--- config.mk ---
export PLATFORM = ihp-sg13g2
export DESIGN_NAME = switch_sequencer
export DESIGN_NICKNAME = d
export VERILOG_FILES = /design/src/rtl/switch_sequencer_pkg.sv /design/src/rtl/switch_sequencer_sw_blanker.sv /design/src/rtl/switch_sequencer.sv
export SDC_FILE = /design/constraint.sdc
export NUM_CORES = 1
export LEC_CHECK = 0
export BUFFER_PORTS_ARGS = -buffer_cell sg13g2_buf_2
export CAP_MARGIN = 20
export CORE_MARGIN = 24
export CORE_UTILIZATION = 55
export DETAILED_ROUTE_END_ITERATION = 8
export GPL_TIMING_DRIVEN = 0
export MAX_ROUTING_LAYER = Metal4
export PLACE_DENSITY = 0.86
export SLEW_MARGIN = 30
export SYNTH_ARGS = -nofsm -noshare
export SYNTH_HDL_FRONTEND = slang
export SYNTH_HIERARCHICAL = 1
export SYNTH_SLANG_ARGS = --single-unit
--- constraint.sdc ---
create_clock -name clk -period 2.4 [get_ports clk]
set_input_delay 0 -clock clk [delete_from_list [all_inputs] [get_ports clk]]
set_output_delay 0 -clock clk [all_outputs]
set_load 0.05 [all_outputs]
--- src/rtl/switch_sequencer_pkg.sv ---
// Shared definitions for the switch sequencer and its slot/frame enable generators.
// Holds the FSM encoding, width helpers and default timebase constants.
package switch_sequencer_pkg;

    typedef logic [1:0] seq_state_t;

    localparam seq_state_t ST_IDLE  = 2'd0;
    localparam seq_state_t ST_ARMED = 2'd1;
    localparam seq_state_t ST_RUN   = 2'd2;
    localparam seq_state_t ST_DRAIN = 2'd3;

    localparam int DEF_NUM_SW      = 4;
    localparam int DEF_NUM_SLOTS   = 8;
    localparam int DEF_DEAD_CYCLES = 2;
    localparam int DEF_FCNT_W      = 16;

    // Index width for n entries, never narrower than one bit.
    function automatic int idx_width(input int n);
        return (n <= 2) ? 1 : $clog2(n);
    endfunction

    localparam int DEF_SLOT_W = idx_width(DEF_NUM_SLOTS);

endpackage

--- src/rtl/switch_sequencer_sw_blanker.sv ---
// Drives the switch outputs, forcing a dead-time gap of zeros whenever the
// loaded pattern differs from what is currently being driven.
module sw_blanker #(
    parameter int NUM_SW      = 4,
    parameter int DEAD_CYCLES = 2
) (
    input  logic              clk,
    input  logic              rst,
    input  logic              clear,
    input  logic              load,
    input  logic [NUM_SW-1:0] target,
    output logic [NUM_SW-1:0] sw_out
);

    localparam int CW = (DEAD_CYCLES < 1) ? 1 : $clog2(DEAD_CYCLES + 1);

    logic [NUM_SW-1:0] pend_q;
    logic [CW-1:0]     cnt_q;
    logic              blanking;

    assign blanking = (cnt_q != '0);

    always_ff @(posedge clk or posedge rst) begin
        if (rst) begin
            sw_out <= '0;
            pend_q <= '0;
            cnt_q  <= '0;
        end else if (clear) begin
            sw_out <= '0;
            cnt_q  <= '0;
        end else if (load) begin
            // A load while blanking always restarts the gap toward the newest pattern.
            if (!blanking && (target == sw_out)) begin
                sw_out <= sw_out;
            end else if (DEAD_CYCLES == 0) begin
                sw_out <= target;
            end else begin
                sw_out <= '0;
                pend_q <= target;
                cnt_q  <= CW'(DEAD_CYCLES);
            end
        end else if (blanking) begin
            cnt_q <= cnt_q - CW'(1);
            if (cnt_q == CW'(1)) begin
                sw_out <= pend_q;
            end
        end
    end

endmodule

--- src/rtl/switch_sequencer.sv ---
// Frame/slot pattern sequencer with a double-buffered pattern table that
// swaps atomically on frame boundaries, plus timebase misalignment detection.
module switch_sequencer
    import switch_sequencer_pkg::*;
#(
    parameter int NUM_SW      = DEF_NUM_SW,
    parameter int NUM_SLOTS   = DEF_NUM_SLOTS,
    parameter int SLOT_W      = idx_width(NUM_SLOTS),
    parameter int DEAD_CYCLES = DEF_DEAD_CYCLES,
    parameter int FCNT_W      = DEF_FCNT_W
) (
    input  logic              clk,
    input  logic              reset,
    input  logic              slot_tick,
    input  logic              frame_tick,
    input  logic              start,
    input  logic              stop,
    input  logic              cfg_we,
    input  logic [SLOT_W-1:0] cfg_addr,
    input  logic [NUM_SW-1:0] cfg_data,
    input  logic              cfg_commit,
    output logic [NUM_SW-1:0] sw_out,
    output logic [SLOT_W-1:0] slot_idx,
    output logic [FCNT_W-1:0] frame_cnt,
    output logic              busy,
    output logic              commit_pending,
    output logic              err_overrun
);

    localparam logic [SLOT_W-1:0] LAST_SLOT = SLOT_W'(NUM_SLOTS - 1);

    seq_state_t        state, state_nxt;
    logic [NUM_SW-1:0] shadow [NUM_SLOTS];
    logic [NUM_SW-1:0] active [NUM_SLOTS];

    logic              running;
    logic              do_copy;
    logic              arm_go;
    logic              drain_end;
    logic              adv;
    logic              ov_set;
    logic [SLOT_W-1:0] slot_nxt;
    logic [NUM_SW-1:0] pat_sel;
    logic              blank_load;
    logic              blank_clear;

    always_comb begin
        state_nxt = state;
        case (state)
            ST_IDLE:  if (start && !stop) state_nxt = ST_ARMED;
            ST_ARMED: if (stop) state_nxt = ST_IDLE;
                      else if (frame_tick) state_nxt = ST_RUN;
            ST_RUN:   if (stop) state_nxt = ST_DRAIN;
            ST_DRAIN: if (frame_tick) state_nxt = ST_IDLE;
            default:  state_nxt = ST_IDLE;
        endcase
    end

    always_comb begin
        running   = (state == ST_RUN) || (state == ST_DRAIN);
        arm_go    = (state == ST_ARMED) && !stop && frame_tick;
        drain_end = (state == ST_DRAIN) && frame_tick;
        adv       = running && (frame_tick || slot_tick);
        // While running the table swap waits for the frame boundary.
        do_copy   = commit_pending && (running ? frame_tick : 1'b1);

        slot_nxt = slot_idx;
        ov_set   = 1'b0;
        if (state == ST_ARMED) begin
            slot_nxt = '0;
        end else if (running) begin
            if (frame_tick) begin
                slot_nxt = '0;
                ov_set   = (slot_idx != LAST_SLOT);
            end else if (slot_tick) begin
                if (slot_idx == LAST_SLOT) begin
                    ov_set = 1'b1;
                end else begin
                    slot_nxt = slot_idx + SLOT_W'(1);
                end
            end
        end

        pat_sel     = do_copy ? shadow[slot_nxt] : active[slot_nxt];
        blank_load  = arm_go || (adv && !drain_end);
        blank_clear = (state == ST_IDLE) || drain_end;
    end

    always_ff @(posedge clk or posedge reset) begin
        if (reset) begin
            state          <= ST_IDLE;
            busy           <= 1'b0;
            slot_idx       <= '0;
            frame_cnt      <= '0;
            commit_pending <= 1'b0;
            err_overrun    <= 1'b0;
            for (int i = 0; i < NUM_SLOTS; i++) begin
                shadow[i] <= '0;
                active[i] <= '0;
            end
        end else begin
            state <= state_nxt;
            busy  <= (state_nxt != ST_IDLE);

            if (cfg_we) begin
                shadow[cfg_addr] <= cfg_data;
            end
            if (do_copy) begin
                for (int i = 0; i < NUM_SLOTS; i++) begin
                    active[i] <= shadow[i];
                end
            end

            if (cfg_commit) begin
                commit_pending <= 1'b1;
            end else if (do_copy) begin
                commit_pending <= 1'b0;
            end

            if (arm_go) begin
                slot_idx    <= '0;
                frame_cnt   <= '0;
                err_overrun <= 1'b0;
            end else if (adv) begin
                slot_idx <= slot_nxt;
                if (frame_tick && !drain_end && (frame_cnt != '1)) begin
                    frame_cnt <= frame_cnt + FCNT_W'(1);
                end
                if (ov_set) begin
                    err_overrun <= 1'b1;
                end
            end
        end
    end

    sw_blanker #(
        .NUM_SW      (NUM_SW),
        .DEAD_CYCLES (DEAD_CYCLES)
    ) u_blanker (
        .clk    (clk),
        .rst    (reset),
        .clear  (blank_clear),
        .load   (blank_load),
        .target (pat_sel),
        .sw_out (sw_out)
    );

endmodule

Yosys cells after proc, flatten, opt, wreduce, memory -nomap -nowiden
Index checks and enable logic that the tools add are counted.
{"block": "word_totals", "regBits": 98, "mem_bits_rw": 0, "mem_count": 0, "output_inout_bits": 26, "latch_bits": 0, "rom_bits": 0, "inputBits": 15, "elab_cells": 122}
{"block": "classes", "n_mul": 0, "order_cmp": 3, "muxes": 46, "n_reduce_logical": 32, "n_eq_ne": 9, "add_sub_neg": 3, "div": 0, "n_shift": 0, "n_bitwise": 4}
{"cell": "16-bit 2-to-1 mux", "count": 3}
{"cell": "4-bit 2-to-1 mux", "count": 11}
{"cell": "32-bit bitwise mux", "count": 1}
{"cell": "4-bit binary-select mux with 3-bit select", "count": 2}
{"cell": "3-bit 2-to-1 mux", "count": 7}
{"cell": "2-bit 2-to-1 mux", "count": 9}
{"cell": "16-bit by 1-bit adder with 16-bit output (second input constant)", "count": 1}
{"cell": "16-bit != test (second input constant)", "count": 1}
{"cell": "4-bit demux with 3-bit select", "count": 1}
{"cell": "2-bit nonzero test", "count": 6}
{"cell": "1-bit logical AND", "count": 11}
{"cell": "1-bit 2-to-1 mux", "count": 11}
{"cell": "4-bit >= comparator (second input constant)", "count": 2}
{"cell": "3-bit NOT with 4-bit output", "count": 2}
{"cell": "2-bit case mux with 4 select lines", "count": 1}
{"cell": "3-bit != test (second input constant)", "count": 2}
{"cell": "2-bit AND reduction", "count": 3}
{"cell": "3-bit AND reduction", "count": 2}
{"cell": "3-bit nonzero test", "count": 2}
{"cell": "2-bit by 1-bit == test with 1-bit output (second input constant)", "count": 2}
{"cell": "2-bit == test (second input constant)", "count": 2}
{"cell": "4-bit == test", "count": 1}
{"cell": "1-bit logical OR", "count": 4}
{"cell": "4-bit by 1-bit less-than comparator with 1-bit output (second input constant)", "count": 1}
{"cell": "6 further kinds", "count": 9}

Longest topological paths before layout
Gate-level depths: netlist (run 1).
{"block": "logic_depth", "ltp_word": 16, "ltp_mapped": 13}

Modules after synthesis
The synthesis (run 1) kept the hierarchy.
{"mod": "switch_sequencer", "cells_each": 349, "seq_area_each_um2": 4311.0, "area_each_um2": 7785.4, "instances": 1}
{"mod": "sw_blanker", "cells_each": 47, "seq_area_each_um2": 489.9, "area_each_um2": 909.0, "instances": 1}

Least setup slack after synthesis (run 1)
Ideal clock, no wire load.
{"block": "synth_timing", "path_kind": "register to register", "from": "register slot_idx[0]", "to": "register u_blanker.pend_q[2]", "setup_slack_ps": 319, "setup_time_ps": 122, "required_time_ps": 2278, "n_path_buf": 2, "stages_incl_launch_ff": 13, "arrival_ps": 1959, "path_cell_list": "dfrbpq_1 and2_1 a21oi_1 o21ai_1 buf_4 buf_4 mux4_1 a22oi_1 nand3_1 xor2_1 or3_1 o21ai_1 mux2_1"}
{"block": "synth_via", "elab_chain_len": 15, "word_cells_on_any_way": 19, "cone_classes": "1 x add/sub; 2 x eq/ne; 12 x mux; 2 x bitwise; 2 x reduce/logical"}
{"element": "start: declaration", "line_no": "switch_sequencer.sv:23", "rtl": "output logic [SLOT_W-1:0] slot_idx,"}
{"element": "start signal: assignment", "line_no": "switch_sequencer.sv:125", "rtl": "slot_idx <= slot_nxt;"}
{"element": "3-bit by 1-bit adder with 3-bit output or 3-bit == test (tied branches)", "line_no": "switch_sequencer.sv:79, switch_sequencer.sv:76"}
{"element": "3-bit 2-to-1 mux", "line_no": "switch_sequencer.sv:76", "rtl": "if (slot_idx == LAST_SLOT) begin"}
{"element": "3-bit 2-to-1 mux", "line_no": "switch_sequencer.sv:75", "rtl": "end else if (slot_tick) begin"}
{"element": "3-bit 2-to-1 mux", "line_no": "switch_sequencer.sv:72", "rtl": "if (frame_tick) begin"}
{"element": "3-bit 2-to-1 mux (*)", "line_no": "switch_sequencer.sv:71", "rtl": "end else if (running) begin"}
{"element": "3-bit 2-to-1 mux (*)", "line_no": "switch_sequencer.sv:69", "rtl": "if (state == ST_ARMED) begin"}
{"element": "3-bit NOT with 4-bit output (implied by the code) (*)", "line_no": "switch_sequencer.sv:84", "rtl": "pat_sel = do_copy ? shadow[slot_nxt] : active[slot_nxt];"}
{"element": "4-bit binary-select mux with 3-bit select", "line_no": "switch_sequencer.sv:84"}
{"element": "4-bit 2-to-1 mux (implied by the code) (2 in series)", "line_no": "switch_sequencer.sv:84"}
{"element": "4-bit 2-to-1 mux (*)", "line_no": "switch_sequencer.sv:84"}
{"element": "named net pat_sel[2]", "line_no": "switch_sequencer.sv:43", "rtl": "logic [NUM_SW-1:0] pat_sel;"}
{"element": "4-bit == test", "line_no": "switch_sequencer_sw_blanker.sv:33", "rtl": "if (!blanking && (target == sw_out)) begin"}
{"element": "1-bit logical AND", "line_no": "switch_sequencer_sw_blanker.sv:33"}
{"element": "1-bit NOT (no source line)"}
{"element": "3-bit AND reduction (no source line)"}
{"element": "end signal: assignment", "line_no": "switch_sequencer_sw_blanker.sv:39", "rtl": "pend_q <= target;"}
{"element": "end: declaration", "line_no": "switch_sequencer_sw_blanker.sv:17", "rtl": "logic [NUM_SW-1:0] pend_q;"}
The timed path passes the listed nets; every way through them passes the cells marked *. The select of a mux whose other input is x is not followed.
A chain may end at the register's enable or synchronous reset.

Worst setup path in the final report (run 1)
{"block": "layout_timing", "from": "register state[1]", "to": "register u_blanker.pend_q[3]"}
{"block": "layout_via", "elab_chain_len": 13, "word_cells_on_any_way": 30, "cone_classes": "4 x eq/ne; 10 x mux; 3 x bitwise; 13 x reduce/logical"}
{"element": "start: declaration", "line_no": "switch_sequencer.sv:32", "rtl": "seq_state_t state, state_nxt;"}
{"element": "start signal: assignment", "line_no": "switch_sequencer.sv:102", "rtl": "state <= state_nxt;"}
{"element": "2-bit == test", "line_no": "switch_sequencer.sv:60", "rtl": "running = (state == ST_RUN) || (state == ST_DRAIN);"}
{"element": "1-bit logical OR", "line_no": "switch_sequencer.sv:60"}
{"element": "3-bit 2-to-1 mux", "line_no": "switch_sequencer.sv:71"}
{"element": "3-bit 2-to-1 mux", "line_no": "switch_sequencer.sv:69"}
{"element": "3-bit NOT with 4-bit output (implied by the code)", "line_no": "switch_sequencer.sv:84"}
{"element": "4-bit binary-select mux with 3-bit select", "line_no": "switch_sequencer.sv:84"}
{"element": "4-bit 2-to-1 mux (implied by the code) (2 in series)", "line_no": "switch_sequencer.sv:84"}
{"element": "4-bit 2-to-1 mux (*)", "line_no": "switch_sequencer.sv:84"}
{"element": "named net pat_sel[0]", "line_no": "switch_sequencer.sv:43"}
{"element": "4-bit == test (*)", "line_no": "switch_sequencer_sw_blanker.sv:33"}
{"element": "1-bit logical AND (*)", "line_no": "switch_sequencer_sw_blanker.sv:33"}
{"element": "1-bit NOT (no source line) (*)"}
{"element": "3-bit AND reduction (no source line) (*)"}
Marked as above.

==> results of run 1 <==
[final timing paths]
kind	slack [ns]	depth (start not counted)	startpoint	endpoint
worst max-delay path	0.11	16	state[1]	u_blanker/pend_q[3]
min in group asynchronous	0.28	3	reset	u_blanker/sw_out[3]
worst min-delay path	0.09	4	cfg_we	shadow[16]
worst min register to register	0.31	1	frame_cnt[3]	frame_cnt[3]
max in group asynchronous	1.27	7	reset	shadow[28]
worst max register to register	0.11	16	state[1]	u_blanker/pend_q[3]
[per-stage QoR]
step	instances	power [µW]
3_3_place_gp	429	4140
3_5_place_dp	454	4220
2_1_floorplan	396	3920
6_report	510	5270
5_1_grt	510	5470
4_1_cts	507	5220
[cells in the final DEF, fill, tap and decap left out, types with 17 or more instances in the layout]
master	netlist	final
buf_1	14	46
buf_2	3	37
buf_8	1	18
dfrbpq_1	98	97
inv_1	9	23
mux2_1	74	74
nand2_1	22	22
nand2b_1	18	17
nor2_1	20	19
o21ai_1	29	29
[flip-flops by register name (all words and copies together) (netlist names)]
name	cells
commit_pending	1
u_blanker/cnt_q	2
active	32
err_overrun	1
shadow	32
u_blanker/pend_q	4
busy	1
state	2
u_blanker/sw_out	4
frame_cnt	16
slot_idx	3
[power breakdown]
part           switching (µW)  internal [µW]
Clock                     411            521
Combinational             581            695
Sequential                215           2840
Total                    1210           4060
[layout make-up]
| class | instances | area (µm²) |
|---|---|---|
| clock inverter | 14 | 76.2 |
| multi-input combinational | 263 | 3590 |
| inverter | 10 | 56.2 |
| timing repair buffer | 83 | 838 |
| buffer | 25 | 263 |
| clock buffer | 17 | 392 |
| fill | 646 | 5130 |
| sequential | 98 | 4800 |
[tightest hold or removal path, stage by stage]
cell,delay (ns)
buf_2,0.07
nand2_1,0.05
nor3_1,0.12
mux2_1,0.15
[kinds of logic (layout without fill, tap and decap cells)]
kind of cell | count (synthesis) | in the layout | share of synthesized area [%]
XOR/XNOR | 7 | 7 | 1.17
buffers and inverters | 35 | 149 | 3.57
AND/OR/NAND/NOR | 114 | 114 | 11.7
flip-flops | 98 | 98 | 55.2
AO/OA/AOI/OAI | 52 | 52 | 5.88
multiplexers | 90 | 90 | 22.5
[metal layers]
layer / part of all wire (%) / up-vias / GRT usage, %
Metal1: - / 1729 / -
Metal3: 42 / 139 / 10.2
Metal5: 0 / - / -
Metal4: 4.7 / 0 / 0.0583
Metal2: 54 / 1631 / 19.0
[what timing repair did]
item                                    CTS  global route
resized for setup                         4             8
hold buffers                             11             0
pin swaps                                 3             8
hold endpoints to repair                 38             0
endpoints found under the setup margin    9             8
setup buffers                            11             3
==> qor.csv, run 1 <==
stage,metric,value,unit
synthesis,synth_cells,396,
routing,wirelength,15.8,mm
run_status,violations,fanout limit,
cells_and_area,area.growth.synth_to_final,15.3,%
cells_and_area,antenna_cells,0,
setup_path,crit_slowest_cell,mux4_1,
clock_tree,cts-root-buf,buf_4,
die,core_area,15200,µm²
global_routing,grt.overflow.total,0,
sta,setup_ws,0.110,ns
synthesis,yosysWarnings,4,
clock_tree,cts_max_path_buffers,2,
routing,drt-vias-per-instance,6.86,
sta,finalSetupViolations,0,
sta,min_period,2.29,ns
sta,max_slew_margin,79.9,%
routing,first_pass_iters,4,
placed_design,post-place-ws,-0.414,ns
sta,timing.final.crit_share,95.4,%
run,cap_viol_max_count,0,
placed_design,portBuffers,33,
setup_path,worstPathCellList,buf_4 > buf_4 > nand3b_1 > nor2_2 > nand2b_2 > buf_8 > buf_16 > mux4_1 > a22oi_1 > nand3_1 > buf_4 > xnor2_1 > nand3_1 > o21ai_1 > buf_2 > mux2_1,
setup_path,cpLargestDelayFamily,buffers and inverters,
sta,fin_tns_setup,0,ns
setup_path,crit_path_start_kind,register,
run_status,status,"finished, violations left",
synthesis,synthDominantCellAreaShare,55.2,%
setup_path,crit_fanout,8,
synthesis,netlist_top_cells_area,"dfrbpq_1 55%, mux2_1 15%, mux4_1 7.0%",
setup_path,cpMostUsedCell,buf_4,
clock_tree,clk_latency,0.34,ns
routing,metal4_length,741,µm
worst_hold_path,hold_path.class,input port to register,
cells_and_area,drive_above_1_share,15.3,%
clock_tree,clock_sinks,98,
die,die_area,30200,µm²
routing,wl_metal2,8.49,mm
setup_path,cp_data_arrival_time,2.51,ns
synthesis,synth_most_common_cell,dfrbpq_1,
synthesis,yosys-top-cells-count,"98 x dfrbpq_1, 74 x mux2_1, 29 x o21ai_1, 22 x nand2_1, 20 x nor2_1",
clock_tree,clk_pin_slew,0.04,ns
routing,drc,0,
clock_tree,htreeDepth,4,
cells_and_area,final_area,10000,µm²
sta,whs,0.0890,ns
cells_and_area,post-route-util,66.1,%
cells_and_area,fin_nets,513,
setup_path,path_class,register to register,
synthesis,synth_cell_types,34,
global_routing,grt_max_degree,17,
global_routing,antenna_found_initial,0,
global_routing,grt.total_usage,9.76,%
power_and_ir_drop,p_leak,0.400,µW
synthesis,synth_top_cell_by_area,dfrbpq_1,
setup_path,path_buf_inv,6,
routing,drt_iter0_markers,205,
power_and_ir_drop,p_per_area,526,nW/µm²
synthesis,syn_avg_cell_area,22.0,µm²
setup_path,cp-end-kind,register,
sta,finalHoldViolCount,0,
die,ios,41,
clock_tree,cts_tree,done,
placed_design,placed_cell_area,9180,µm²
routing,wl_metal3,6.55,mm
sta,max_freq,0.437,GHz
setup_path,worstPathRequired,2.62,ns
global_routing,grt_pass1_vias,3388,
sta,fin_skew,0.00454,ns
die,die_w,174,µm
synthesis,syn_area,8690,µm²
synthesis,synth-main-ff-cell,dfrbpq_1,
die,rows,32,
routing,wl_per_cell,31.0,µm
power_and_ir_drop,ir_worst_vdd,4.87,mV
routing,dr_total_vias,3499,
die,start_util,57.4,%
die,nWellTaps,0,
placed_design,place_hpwl,11.4,mm
routing,postRouteAntennaNets,0,
synthesis,ys_seq_elements,98,
die,die_h,174,µm
sta,drv_fanout,1,
sta,tightestPinTransition,0.504,ns
synthesis,yosysSeqAreaShare,55.2,%
synthesis,syn-num-nets,411,
setup_path,cpPeakStageDelay,0.24,ns
global_routing,grt_pass1_wl,24.4,mm
clock_tree,cts_buffers,17,
sta,drv_slew,0,
placed_design,gp_congestion,0.651,
(Power assumes the default switching activity.)
==> inputs of run 2 (changes only) <==
- CORE_UTILIZATION: 55 -> 53
- clock period: 2.4 -> 2 ns (I/O delays scaled with it)
==> run 2 against run 1 <==
  * The run ends with fanout limit, setup timing unresolved
  * Cell area grew 2.0%
  * Sequential cell count stayed put
  * Clock skew is 0.0010 ns higher
  * Critical path type unchanged
  * Clock power increased by 20%
  * Global-route usage is 0.56 points lower
  * First-iteration DRC count increased by 3.4%
  * Core utilization decreased by 2.0 points
  * Non-clock buffer count rose by 6
  * Critical endpoint is now u_blanker/pend_q[1]
==> qor.csv, run 2 (synthesized netlist as in run 1, its figures left out) <==
stage,metric,value,unit,change
sta,finalHoldViolCount,0,,unchanged
global_routing,grt.overflow.total,0,,unchanged
setup_path,path_class,register to register,,unchanged
sta,min_period,2.11,ns,was 2.29 ns
sta,rsz0062_at_grt,yes,,
cells_and_area,final_cell_mix,"95 x dfrbpq_1, 74 x mux2_1, 48 x buf_1",,"was 97 x dfrbpq_1, 74 x mux2_1, 46 x buf_1"
setup_path,cp_data_arrival_time,2.33,ns,was 2.51 ns
cells_and_area,multi_input_area,3620,µm²,was 3590 µm²
setup_path,crit_path_start_kind,register,,unchanged
placed_design,post-place-ws,-0.738,ns,was -0.414 ns
placed_design,place_hpwl,10.8,mm,was 11.4 mm
sta,finalSetupViolations,8,,was 0
cells_and_area,stdcell_count,516,,was 510
routing,drt_iter0_markers,212,,was 205
clock_tree,htreeDepth,4,,unchanged
cells_and_area,area.sequential,4810,µm²,was 4800 µm²
sta,drv_slew,0,,unchanged
clock_tree,cts_buffers,17,,unchanged
setup_path,setup.worst_path.end,u_blanker/pend_q[1],,was u_blanker/pend_q[3]
routing,wirelength,15.1,mm,was 15.8 mm
global_routing,use_metal4,0.0873,%,was 0.0583%
sta,fin_skew,0.00559,ns,was 0.00454 ns
cells_and_area,top_regs,"active: 32 flops, shadow: 32 flops, frame_cnt: 16 flops",,unchanged
setup_path,worstPathRequired,2.22,ns,was 2.62 ns
die,rows,33,,was 32
worst_hold_path,hp-start,slot_tick,,was cfg_we
routing,first_pass_iters,4,,unchanged
placed_design,dp_cells,453,,was 454
global_routing,grt_pass1_wl,23.5,mm,was 24.4 mm
clock_tree,cts-root-buf,buf_4,,unchanged
placed_design,portBuffers,33,,unchanged
worst_hold_path,hold_path.class,input port to register,,unchanged
die,die_w,176,µm,was 174 µm
power_and_ir_drop,p_leak,0.438,µW,was 0.400 µW
sta,max_freq,0.474,GHz,was 0.437 GHz
clock_tree,clk_latency,0.34,ns,about the same
die,die_h,176,µm,was 174 µm
sta,timing.final.crit_share,105,%,was 95.4%
die,ios,41,,unchanged
placed_design,gp_congestion,0.662,,was 0.651
power_and_ir_drop,ir_worst_vdd,6.40,mV,was 4.87 mV
clock_tree,clock_sinks,98,,unchanged
routing,wl_per_cell,29.2,µm,was 31.0 µm
run,cap_viol_max_count,0,,unchanged
global_routing,grt_max_degree,17,,unchanged
setup_path,startpoint,state[1],,unchanged
setup_path,cp-end-kind,register,,unchanged
sta,tightestPinTransition,0.512,ns,was 0.504 ns
global_routing,antenna_found_initial,0,,unchanged
die,start_util,54.6,%,was 57.4%
cells_and_area,area.growth.synth_to_final,17.5,%,was 15.3%
routing,drc,0,,unchanged
run_status,violations,"fanout limit, setup timing",,was fanout limit
global_routing,grt-busiest-layer,Metal2,,unchanged
setup_path,crit_fanout,4,,was 8
sta,max_slew_margin,79.6,%,was 79.9%
global_routing,grtUsagemetal2,16.8,%,was 19.0%
cells_and_area,fin_nets,519,,was 513
sta,setup_ws,-0.108,ns,was 0.110 ns
routing,dr_total_vias,3383,,was 3499
die,core_area,15900,µm²,was 15200 µm²
cells_and_area,layout_commonest_cell,dfrbpq_1,,unchanged
routing,drt-vias-per-instance,6.56,,was 6.86
global_routing,grt.total_usage,9.21,%,was 9.76%
global_routing,grt_pass1_vias,3443,,was 3388
die,nWellTaps,0,,unchanged
run_status,status,"finished, violations left",,unchanged
setup_path,r2r_cells,15,,was 16
power_and_ir_drop,p_per_area,619,nW/µm²,was 526 nW/µm²
setup_path,reg2reg_from,state[1],,unchanged
die,die_area,31000,µm²,was 30200 µm²
clock_tree,clk_pin_slew,0.04,ns,about the same
cells_and_area,fillers,717,,was 646
sta,drv_fanout,1,,unchanged
global_routing,metal3_usage,10.4,%,was 10.2%
cells_and_area,antenna_cells,0,,unchanged
cells_and_area,drive_above_1_share,17.4,%,was 15.3%
clock_tree,cts_tree,done,,unchanged
setup_path,rrSetupSlack,-0.11,ns,was 0.11 ns
clock_tree,cts_max_path_buffers,2,,unchanged
routing,postRouteAntennaNets,0,,unchanged
setup_path,worst_r2r_endpoint,u_blanker/pend_q[1],,was u_blanker/pend_q[3]
-- run 2: where the power goes --
part	total, µW	switching [µW]	internal (µW)
sequential	3650	238	3420
combinational	1550	684	870
clock	1120	493	625
-- run 2: worst max-delay path: stages (launching register included) --
cell and delay, ns:
dfrbpq_2 0.19, buf_2 0.08, nor2b_2 0.09, o21ai_1 0.19, nor2b_2 0.18, buf_8 0.09, buf_8 0.07, mux4_1 0.13
a22oi_1 0.12, nand3_1 0.11, buf_4 0.10, xor2_1 0.09, or3_1 0.14, o21ai_1 0.11, buf_2 0.13, mux2_1 0.17
-- run 2: worst min-delay path by stage --
stage,to,depth (start not counted),slack [ns]
after floorplan,state[0],1,0.09
after global placement,commit_pending,2,0.16
after detailed placement,state[0],2,0.16
after CTS,u_blanker/cnt_q[0],4,0.02
after global routing,u_blanker/cnt_q[0],4,0.03
final,u_blanker/cnt_q[0],4,0.04
-- run 2: repair_timing --
item	4_1_cts	5_1_grt
setup buffers	14	9
endpoints found under the hold margin	38	0
hold buffers	11	0
gates resized for setup	15	16
setup endpoints to repair	9	9
pin swaps	12	14
-- run 2: metrics by stage --
| step | instance area, µm² | setup TNS [ns] | total power [µW] | utilization (%) | hold WS [ns] |
|---|---|---|---|---|---|
| after floorplan | 8710 | -0.128 | 4720 | - | 0.0880 |
| after global placement | 9010 | -18.61 | 4980 | 56.6 | 0.164 |
| after detailed placement | 9190 | -5.53 | 5060 | 57.7 | 0.163 |
| after CTS | 10100 | -0.546 | 6310 | 63.3 | 0.0205 |
| after global routing | 10200 | -1.40 | 6580 | 64.2 | 0.0303 |
| final | 10200 | -0.502 | 6330 | 64.2 | 0.0411 |
-- run 2: cell type report --
type / instances / area share [%]
Buffer: 25 / 2.89
Multi-Input combinational cell: 263 / 35.4
Sequential cell: 98 / 47.0
Clock buffer: 17 / 3.84
Inverter: 10 / 0.550
Timing Repair Buffer: 89 / 9.53
Clock inverter: 14 / 0.746
-- run 2: routing by layer --
layer	routed length [µm]	vias to the layer above
Metal3	6580	74
Metal2	8060	1565
Metal1	-	1744
Metal5	0	-
Metal4	423	0
